### config.mk
export PLATFORM = asap7
export DESIGN_NAME = alu_sequencer
export DESIGN_NICKNAME = d
export VERILOG_FILES = /design/src/rtl/alu_sequencer.sv
export SDC_FILE = /design/constraint.sdc
export NUM_CORES = 1
export LEC_CHECK = 0
export BUFFER_PORTS_ARGS = -buffer_cell BUFx2_ASAP7_75t_R
export CAP_MARGIN = 5
export CORE_MARGIN = 1
export CORE_UTILIZATION = 30
export CORNER = WC
export DETAILED_ROUTE_END_ITERATION = 16
export SYNTH_ARGS = -nofsm -noshare
export SYNTH_HDL_FRONTEND = slang
export SYNTH_SLANG_ARGS = --single-unit
export TNS_END_PERCENT = 5
### constraint.sdc
# times in ps, capacitances in fF
create_clock -name clk -period 450 [get_ports clk]
set_input_delay 45 -clock clk [delete_from_list [all_inputs] [get_ports clk]]
set_output_delay 45 -clock clk [all_outputs]
set_load 2 [all_outputs]
### src/rtl/alu_sequencer.sv
// Execute/writeback stage around an external combinational ALU: reads operands
// from a small register file, drives the ALU for one cycle, writes back and keeps flags.
module alu_sequencer #(
    parameter int WORD_SIZE  = 8,
    parameter int NUM_REGS   = 4,
    parameter int REG_ADDR_W = $clog2(NUM_REGS)
) (
    input  logic                  clk,
    input  logic                  rst_n,
    input  logic                  instr_valid,
    output logic                  instr_ready,
    input  logic [3:0]            instr_op,
    input  logic [REG_ADDR_W-1:0] instr_rd,
    input  logic [REG_ADDR_W-1:0] instr_rs,
    input  logic                  instr_imm_en,
    input  logic [WORD_SIZE-1:0]  instr_imm,
    output logic [WORD_SIZE-1:0]  alu_a,
    output logic [WORD_SIZE-1:0]  alu_b,
    output logic [3:0]            alu_mode,
    input  logic [WORD_SIZE-1:0]  alu_c,
    input  logic [7:0]            alu_flags,
    output logic [7:0]            flags_q,
    output logic                  done,
    input  logic [REG_ADDR_W-1:0] dbg_addr,
    output logic [WORD_SIZE-1:0]  dbg_data
);

    typedef enum logic [1:0] {IDLE, EXEC, WB} state_t;

    state_t                  state;
    logic [WORD_SIZE-1:0]    regs [NUM_REGS];
    logic [3:0]              op_q;
    logic [REG_ADDR_W-1:0]   rd_q;
    logic [WORD_SIZE-1:0]    res_q;
    logic [3:0]              flg_q;

    // Only Z/S/C/V are architectural; the ALU's low flag bits are dropped here.
    logic unused_flags;
    assign unused_flags = ^alu_flags[3:0];

    assign instr_ready = (state == IDLE);
    assign dbg_data    = regs[dbg_addr];

    always_ff @(posedge clk) begin
        if (!rst_n) begin
            state    <= IDLE;
            for (int i = 0; i < NUM_REGS; i++) regs[i] <= '0;
            flags_q  <= '0;
            alu_a    <= '0;
            alu_b    <= '0;
            alu_mode <= '0;
            done     <= 1'b0;
            op_q     <= '0;
            rd_q     <= '0;
            res_q    <= '0;
            flg_q    <= '0;
        end else begin
            done <= 1'b0;
            case (state)
                IDLE: begin
                    if (instr_valid) begin
                        op_q     <= instr_op;
                        rd_q     <= instr_rd;
                        alu_a    <= regs[instr_rd];
                        alu_b    <= instr_imm_en ? instr_imm : regs[instr_rs];
                        alu_mode <= instr_op;
                        state    <= EXEC;
                    end
                end
                EXEC: begin
                    res_q    <= alu_c;
                    flg_q    <= alu_flags[7:4];
                    alu_mode <= '0;
                    done     <= 1'b1;
                    state    <= WB;
                end
                WB: begin
                    // Compare/test (2,3), nop (0) and flag clear (15) leave the register file alone.
                    if (!(op_q inside {4'd0, 4'd2, 4'd3, 4'd15}))
                        regs[rd_q] <= res_q;
                    if (op_q inside {[4'd2:4'd14]})
                        flags_q <= {flg_q, 4'b0000};
                    else if (op_q == 4'd15)
                        flags_q <= '0;
                    state <= IDLE;
                end
                default: state <= IDLE;
            endcase
        end
    end

endmodule

## Yosys cells after proc, flatten, opt, wreduce, memory -nomap -nowiden

Memories as Yosys holds them, arrays and structs flattened. A register that Yosys moved wholly into a read port is not among the register bits.
Index checks and enable logic that the tools add are counted.

- Flip-flop bits (word level): 41
- RAM bits: 32
- Bits of input ports: 38
- Memories: 1

Memories:

| memory | words | width | read ports | clocked after memory_dff | wr ports | line | text |
|---|---|---|---|---|---|---|---|
| regs | 4 | 8 | 3 | 1 | 4 | 31 | `logic [WORD_SIZE-1:0] regs [NUM_REGS];` |

- Magnitude comparators: 2
- Equal/unequal tests: 6
- Multiplexer cells: 16
- Reduce and logical (&&, ||, !) cells: 11

Operator list:

| kind | count |
|---|---|
| 8-bit 2-to-1 mux | 4 |
| 4-bit by 2-bit == test with 1-bit output, second input constant | 2 |
| 4-bit case mux with 2 select lines | 1 |
| 8-bit OR reduction | 1 |
| 1-bit 2-to-1 mux | 7 |
| 2-bit AND reduction | 3 |
| 4-bit == test, second input constant | 1 |
| 4-bit by 2-bit >= comparator with 1-bit output, second input constant | 1 |
| 4-bit less-or-equal comparator, second input constant | 1 |
| 4-bit zero test | 1 |
| 2-bit 2-to-1 mux | 2 |
| 4-bit 2-to-1 mux | 1 |
| 2-bit case mux with 2 select lines | 1 |
| 2-bit nonzero test | 2 |
| 4-bit nonzero test | 1 |
| 2-bit by 1-bit == test with 1-bit output, second input constant | 1 |
| 2-bit == test, second input constant | 1 |
| 2-bit zero test | 1 |
| 2-bit != test, second input constant | 1 |
| 1-bit logical AND | 1 |
| 1-bit zero test | 1 |

## Longest topological paths before layout

Gate-level depths: netlist of the first run.

- Depth after elaboration: 8
- Gate-level depth with buffers: 7
- Mapped depth without buffers: 4

## Worst setup path before layout of the first run

OpenSTA, ideal clock, no wires.

- Path type: register -> register
- Start point: register state[0]
- End point: register alu_a[0] (read register of regs)
- Setup time: 8.2 ps
- Arrival time: 358.2 ps
- Path slack: 83.5 ps
- Cell stages (with the launch flop): 7
- Buffers on the path: 2
- Period minus slack after synthesis: 366.5 ps
- Cell sequence: DFFHQNx1 > INVx2 > OR3x1 > BUFx3 > OR3x1 > OA211x2 > BUFx3

- Word-level cells in the longest chain between the ends: 2

Ends and longest elaborated chain:

| item | line | text |
|---|---|---|
| from (decl) | 30 | `state_t state;` |
| from (signal assigned) | 46 | `state <= IDLE;` |
| from (signal assigned) | 67 | `state <= EXEC;` |
| from (signal assigned) | 75 | `state <= WB;` |
| 2-bit zero test | 59 | `case (state)` |
| 2-bit AND reduction (no source line) | n/a |  |
| to (decl) | 17 | `output logic [WORD_SIZE-1:0] alu_a,` |

No other way between the ends.
A chain may end at the register's enable or synchronous reset.

==> results of run 1 <==
==> worst max-delay path, cell delays in order, from the launching register on <==
cell and delay (ps):
DFFHQNx1 99, OR4x1 87, AND3x1 64, BUFx6f 52, NAND3x2 40, AO21x1 38
==> synth_stat cells (8+ instances only) <==
| cell type | number |
|---|---|
| AO21x1 | 69 |
| INVx1 | 78 |
| BUFx2 | 53 |
| OA211x2 | 50 |
| AND2x2 | 30 |
| NAND2x1 | 28 |
| OAI21x1 | 8 |
| AND4x1 | 24 |
| NOR2x1 | 37 |
| AO222x2 | 8 |
| DFFHQNx1 | 77 |
| OA21x2 | 29 |
| OR3x1 | 17 |
| AO32x1 | 8 |
| AND3x1 | 13 |
| BUFx3 | 19 |
==> per-stage QoR <==
stage | utilization [%] | power [mW] | instances | area, um2 | hold slack (ps)
after floorplan | - | 0.2321 | 567 | 65.41 | 90.95
after global placement | 31.86 | 0.2393 | 675 | 68.23 | 101.1
after detailed placement | 31.86 | 0.2400 | 675 | 68.23 | 101.4
after CTS | 33.32 | 0.3639 | 703 | 71.35 | 12.59
after global routing | 33.32 | 0.3716 | 703 | 71.35 | 10.37
final | 33.32 | 0.3628 | 703 | 71.35 | 14.92
==> registers in the layout, summed over array words and instances, names as in the netlist, 4 cells and up <==
signal and count:
op_q 4, alu_b 8, alu_a 8, flags_q 4
regs 32, res_q 8, flg_q 4, alu_mode 4
==> layer usage <==
metal  vias to the layer above  wire, um  part of all wire [%]
M7                           -         0                     0
M3                         228       718                    50
M4                          62        92                   6.4
M6                           0         0                     0
M1                        1930         -                     -
M5                           2        64                   4.4
M2                        2603       569                    39
==> how the worst max path moves through the flow <==
| stage | endpoint | slack [ps] | cells after the start | startpoint |
|---|---|---|---|---|
| 3_5_place_dp | regs[1][4] | 50 | 5 | op_q[2] |
| 4_1_cts | instr_ready | 44 | 3 | state[1] |
| 2_1_floorplan | alu_a[0] | 84 | 6 | state[0] |
| 5_1_grt | instr_ready | 32 | 3 | state[1] |
| 3_3_place_gp | regs[1][3] | 55 | 5 | op_q[2] |
| 6_report | regs[0][6] | 44 | 5 | op_q[2] |
==> power groups by stage <==
stage | Sequential, mW | Clock (mW) | Combinational [mW]
global placement | 0.177 | 0 | 0.0618
floorplan | 0.177 | 0 | 0.0552
finish | 0.171 | 0.128 | 0.0640
detailed placement | 0.178 | 0 | 0.0624
global route | 0.171 | 0.133 | 0.0673
CTS | 0.171 | 0.129 | 0.0641
==> cells by family (layout without fill, tap and decap cells) <==
logic type	count (synthesis)	count (layout)	share of synthesized area (%)
and+or+nand+nor	158	158	23.01
buffers and inverters	156	184	14.81
DFF	77	77	34.40
AOI/OAI and AO/OA	172	172	27.72
other	1	4	0.06701
==> final cells by class <==
cell class	instances	area share [%]
clock buffers	12	2.677
multi-input cells	330	46.42
inverters	79	4.863
repair buffers	90	9.542
tie cells	4	0.2452
well taps	108	4.414
flip-flops and latches	77	31.47
clock inverters	3	0.3678
==> what timing repair did <==
action,in CTS,in global routing
setup buffers,0,0
endpoints found under the hold margin,13,0
hold buffers,13,0
gates resized for setup,0,0
==> metrics, run 1 <==
top post-synthesis cells by area=DFFHQNx1, AO21x1, OA211x2, BUFx2, INVx1; r2r setup slk=44 ps; remaining antenna violation count=0; critical setup path kind=flip-flop to flip-flop; NetSw=just under 0.1 mW; CTS tree=done; DRC viols=0; most frequent cells in the layout=BUFx2, INVx1, DFFHQNx1; CTS max path bufs=2; sequential share of the synthesized area=34.40%; Rows=between 50 and 60; Fin. Hold Viols=0; Period minus WS final=a little over 400 ps; Initial Util=30.48%; Top FF cell, synth=DFFHQNx1; cts bufs inserted=9; Hold Crit Depth=3; Worst EP arrival=about 480 ps; Multi-input gate area=33.13 um2; largest net degree at the start of global routing=just under 60; count of different cell masters after synthesis=24; worst vdd ir=between 0.001 and 0.0015 V; reg2reg path depth=5; wire per inst=just over 2 um; DP HPWL=between 1000 and 1500 um; setup violators final=0; Slew Limit Fails=0; Internal Power=~0.26 mW; Layout Skew=between 8 and 9 ps; register share of total power=a little under half; Remaining Overflow, GRT=0; gr usage total=6.256%; Async SR Flop Fraction=0%; Worst Path Max Fanout=14; I/O pins=76; clock root buffer=BUFx4; Core ar.=~210 um2; Clock Latency Late Sink=95 ps; Vias/cell=approximately 6.9; setup tns final=0 ps; Min-Delay Endpoint=alu_mode[3]; Reg area=22.45 um2; Port Buffer Count=67; fin worst setup slack=43.61 ps; relative max-transition margin=about a third; post-synthesis cell area=65.28 um2; Post-Route WL=1445 um; crit end category=flip-flop; share of cells above drive strength 1=38.99%; max-cap viol count=0; status=complete, no violations; vias in the first global route=between 4000 and 5000; Syn Inst Count=around 560; #FFs+latches synth=77; Leak Pwr=between 900 and 1000 nW; first-pass GRT wire length=2223 um; period utilization=around 90%; type of the tightest min-delay check=input pin to flip-flop; Global Route M2 Usage=13.90%; Area Growth Syn to Fin=9.314%; sw frac=between 20% and 30%; unrepaired setup endpoints after global routing=false; Chip Height=16.75 um; commonest non-fill, non-tap cell in the layout=BUFx2; leading area contributor after synthesis=DFFHQNx1; Synth Warn #=1; pre-CTS WS=around 50 ps; Final Wtd Congestion=between 0.5 and 0.6; GR peak layer=M2; HP Start=instr_op[3]; chip width=around 17 um; drt initial violations=86; global routing M3 resource utilization=12.68%; startpoint class of the critical path=flip-flop; Yosys top cell area share=between 30% and 40%; H-tree levels=3; Post-layout nets=roughly 630; Worst-Margin Slew=around 220 ps; TritonRoute pass-1 iters=4; CTS sink count=77; DIE AREA=between 200 and 300 um2; n_diodes=0; R2R Path Start=op_q[2]; pwr dens=5085 mW/mm2; GR Util M4=under 10%; Clock power frac=35.2%; fmax=around 2500 MHz; worst path required time=around 520 ps; fill count=between 1000 and 1500; worst r2r dst=regs[0][6]; mean post-synth cell area=around 0.12 um2; Comb pwr share=between 15 and 20%; Clk pin slew, worst setup/hold paths=roughly 36 ps; vias=roughly 4800
No activity file was read; power rests on OpenSTA's default activity.
==> run 2, diff against run 1 <==
CORE_UTILIZATION = 49   (was 30)
PLACE_DENSITY = 0.72   (was default)
==> metrics, run 2 (synthesis gave the netlist of run 1 again) <==
Core ar.=130.4 um2 (-39%); Clk pin slew, worst setup/hold paths=38 ps (+2 ps); CP cell instances=OR4x1 -> AND3x1 -> BUFx6f -> NAND3x2 -> AO32x1; CTS sink count=77 (unchanged); Area Growth Syn to Fin=9.068%; max incr delay on CP=100 ps (about the same); reg2reg path depth=5 (unchanged); share of cells above drive strength 1=39.20% (+0.20 points); period utilization=88.82% (-1.5 points); unrepaired setup endpoints after global routing=false; startpoint class of the critical path=flip-flop; largest net degree at the start of global routing=39 (-34%); I/O pins=76 (unchanged); drt initial violations=115 (+34%); most frequent cells in the layout=BUFx2, INVx1, DFFHQNx1; max reg flops=32 (unchanged); first-pass GRT wire length=2090 um (-6.0%); Port Buffer Count=67 (unchanged); worst r2r dst=regs[3][5]; Initial Util=50.04% (+20 points); Worst-Margin Slew=216.0 ps (-0.6927 ps); TritonRoute pass-1 iters=4 (unchanged); DP HPWL=982.3 um (-9.8%); crit end category=flip-flop; fmax=2502 MHz (+1.7%); Post-layout nets=630 (+0.16%); gr usage total=9.062% (+2.8 points); Slew Limit Fails=0 (unchanged); vias in the first global route=4439 (-1.2%); Leak Pwr=940.9 nW (+0.98%); Chip Height=13.54 um (-19%); Inst Count DP=652 (-3.4%); wire per inst=1.947 um (-5.3%); relative max-transition margin=32.49% (+0.22 points); Period minus WS final=399.7 ps (-6.684 ps); CP Depth=5 (unchanged); chip width=13.54 um (-19%); worst path required time=522 ps (about the same); n_diodes=0 (unchanged); Clock Latency Late Sink=94 ps (-2 ps); Worst Path Max Fanout=28 (+14); DIE AREA=183.4 um2 (-35%); Rows=42 (-22%); Non-Filler Instances=681 (-3.1%); Layout Skew=6.452 ps (-1.629 ps); Remaining Overflow, GRT=0 (unchanged); Final Wtd Congestion=0.5522 (-6.2%); CTS max path bufs=2 (unchanged); type of the tightest min-delay check=input pin to flip-flop; commonest non-fill, non-tap cell in the layout=BUFx2; DRC viols=0 (unchanged); Overall Power=0.3813 mW (+5.1%); crit-path leading delay family=simple AND/OR/NAND/NOR gates; WP buf/inv=1 (unchanged); fin util=54.58% (+21 points); Worst EP arrival=472 ps (-7 ps); worst vdd ir=0.002548 V (+75%); setup violators final=0 (unchanged); Min-Delay Endpoint=alu_mode[3]; slowest cell on the critical path=DFFHQNx1; status=complete, no violations; largest reg by FF count=regs; Vias/cell=6.966 (+1.5%); critical setup path kind=flip-flop to flip-flop; remaining antenna violation count=0 (unchanged); max-cap viol count=0 (unchanged); cts bufs inserted=9 (unchanged); R2R Path Start=op_q[2]; r2r setup slk=50 ps (+7 ps); Hold Crit Depth=3 (unchanged); setup tns final=0 ps (unchanged); CTS tree=done; pwr dens=5355 mW/mm2 (+5.3%); vias=4744 (-1.7%); clock root buffer=BUFx4; HP Start=instr_op[3]; Post-Route WL=1326 um (-8.2%); H-tree levels=3 (unchanged); Fin. Hold Viols=0 (unchanged)
-- run 2: cell count changes in the layout (fill, tap and decap cells not counted), sizes merged --
cell,previous run,this run
BUF,102,106
INV,82,80
-- run 2: metrics by stage --
stage                     hold WS, ps  setup WS (ps)  area [um2]
final                           13.55          50.29       71.19
after CTS                       12.05          54.39       71.19
after floorplan                 90.95          83.53       65.41
after detailed placement        101.1          59.17       67.62
after global placement          100.9          65.07       67.62
after global routing            7.997          38.49       71.19
-- run 2: timing repair --
item                                   4_1_cts  5_1_grt
endpoints found under the hold margin       13        0
gates resized for setup                      0        0
setup buffers                                0        0
hold buffers                                13        0
-- run 2: where the power goes --
part	switching (mW)	leakage (nW)	internal, mW
clock	0.0574	51.0	0.0890
sequential	0.00334	203	0.167
combinational	0.0349	687	0.0285
total	0.0956	941	0.285
-- run 2: worst max path at each step --
stage                             to  slack [ps]  startpoint
final                     regs[3][5]          50     op_q[2]
after floorplan             alu_a[0]          84    state[0]
after CTS                 regs[1][2]          54     op_q[2]
after global placement    regs[3][1]          65     op_q[2]
after global routing      regs[3][5]          38     op_q[2]
after detailed placement  regs[3][0]          59     op_q[2]
-- run 2: tightest hold or removal path: stages --
cell and delay (ps):
BUFx2 23, AND2x2 30, OA21x2 35
-- run 2: cell type report --
class,count,area (um2)
Clock buffer,15,2.522
Clock inverter,1,0.1021
Fill cell,701,59.24
Inverter,79,3.470
Multi-Input combinational cell,330,33.13
Sequential cell,77,22.45
Tap cell,84,2.449
Tie cell,4,0.1750
Timing Repair Buffer,91,6.896
-- run 2: metal layers --
layer	vias up	global-route usage (%)	wire length [um]
M7	-	0	0
M6	0	0	0
M5	0	3.809	63
M4	60	1.855	127
M3	269	18.80	656
M2	2482	19.64	479
M1	1933	-	-
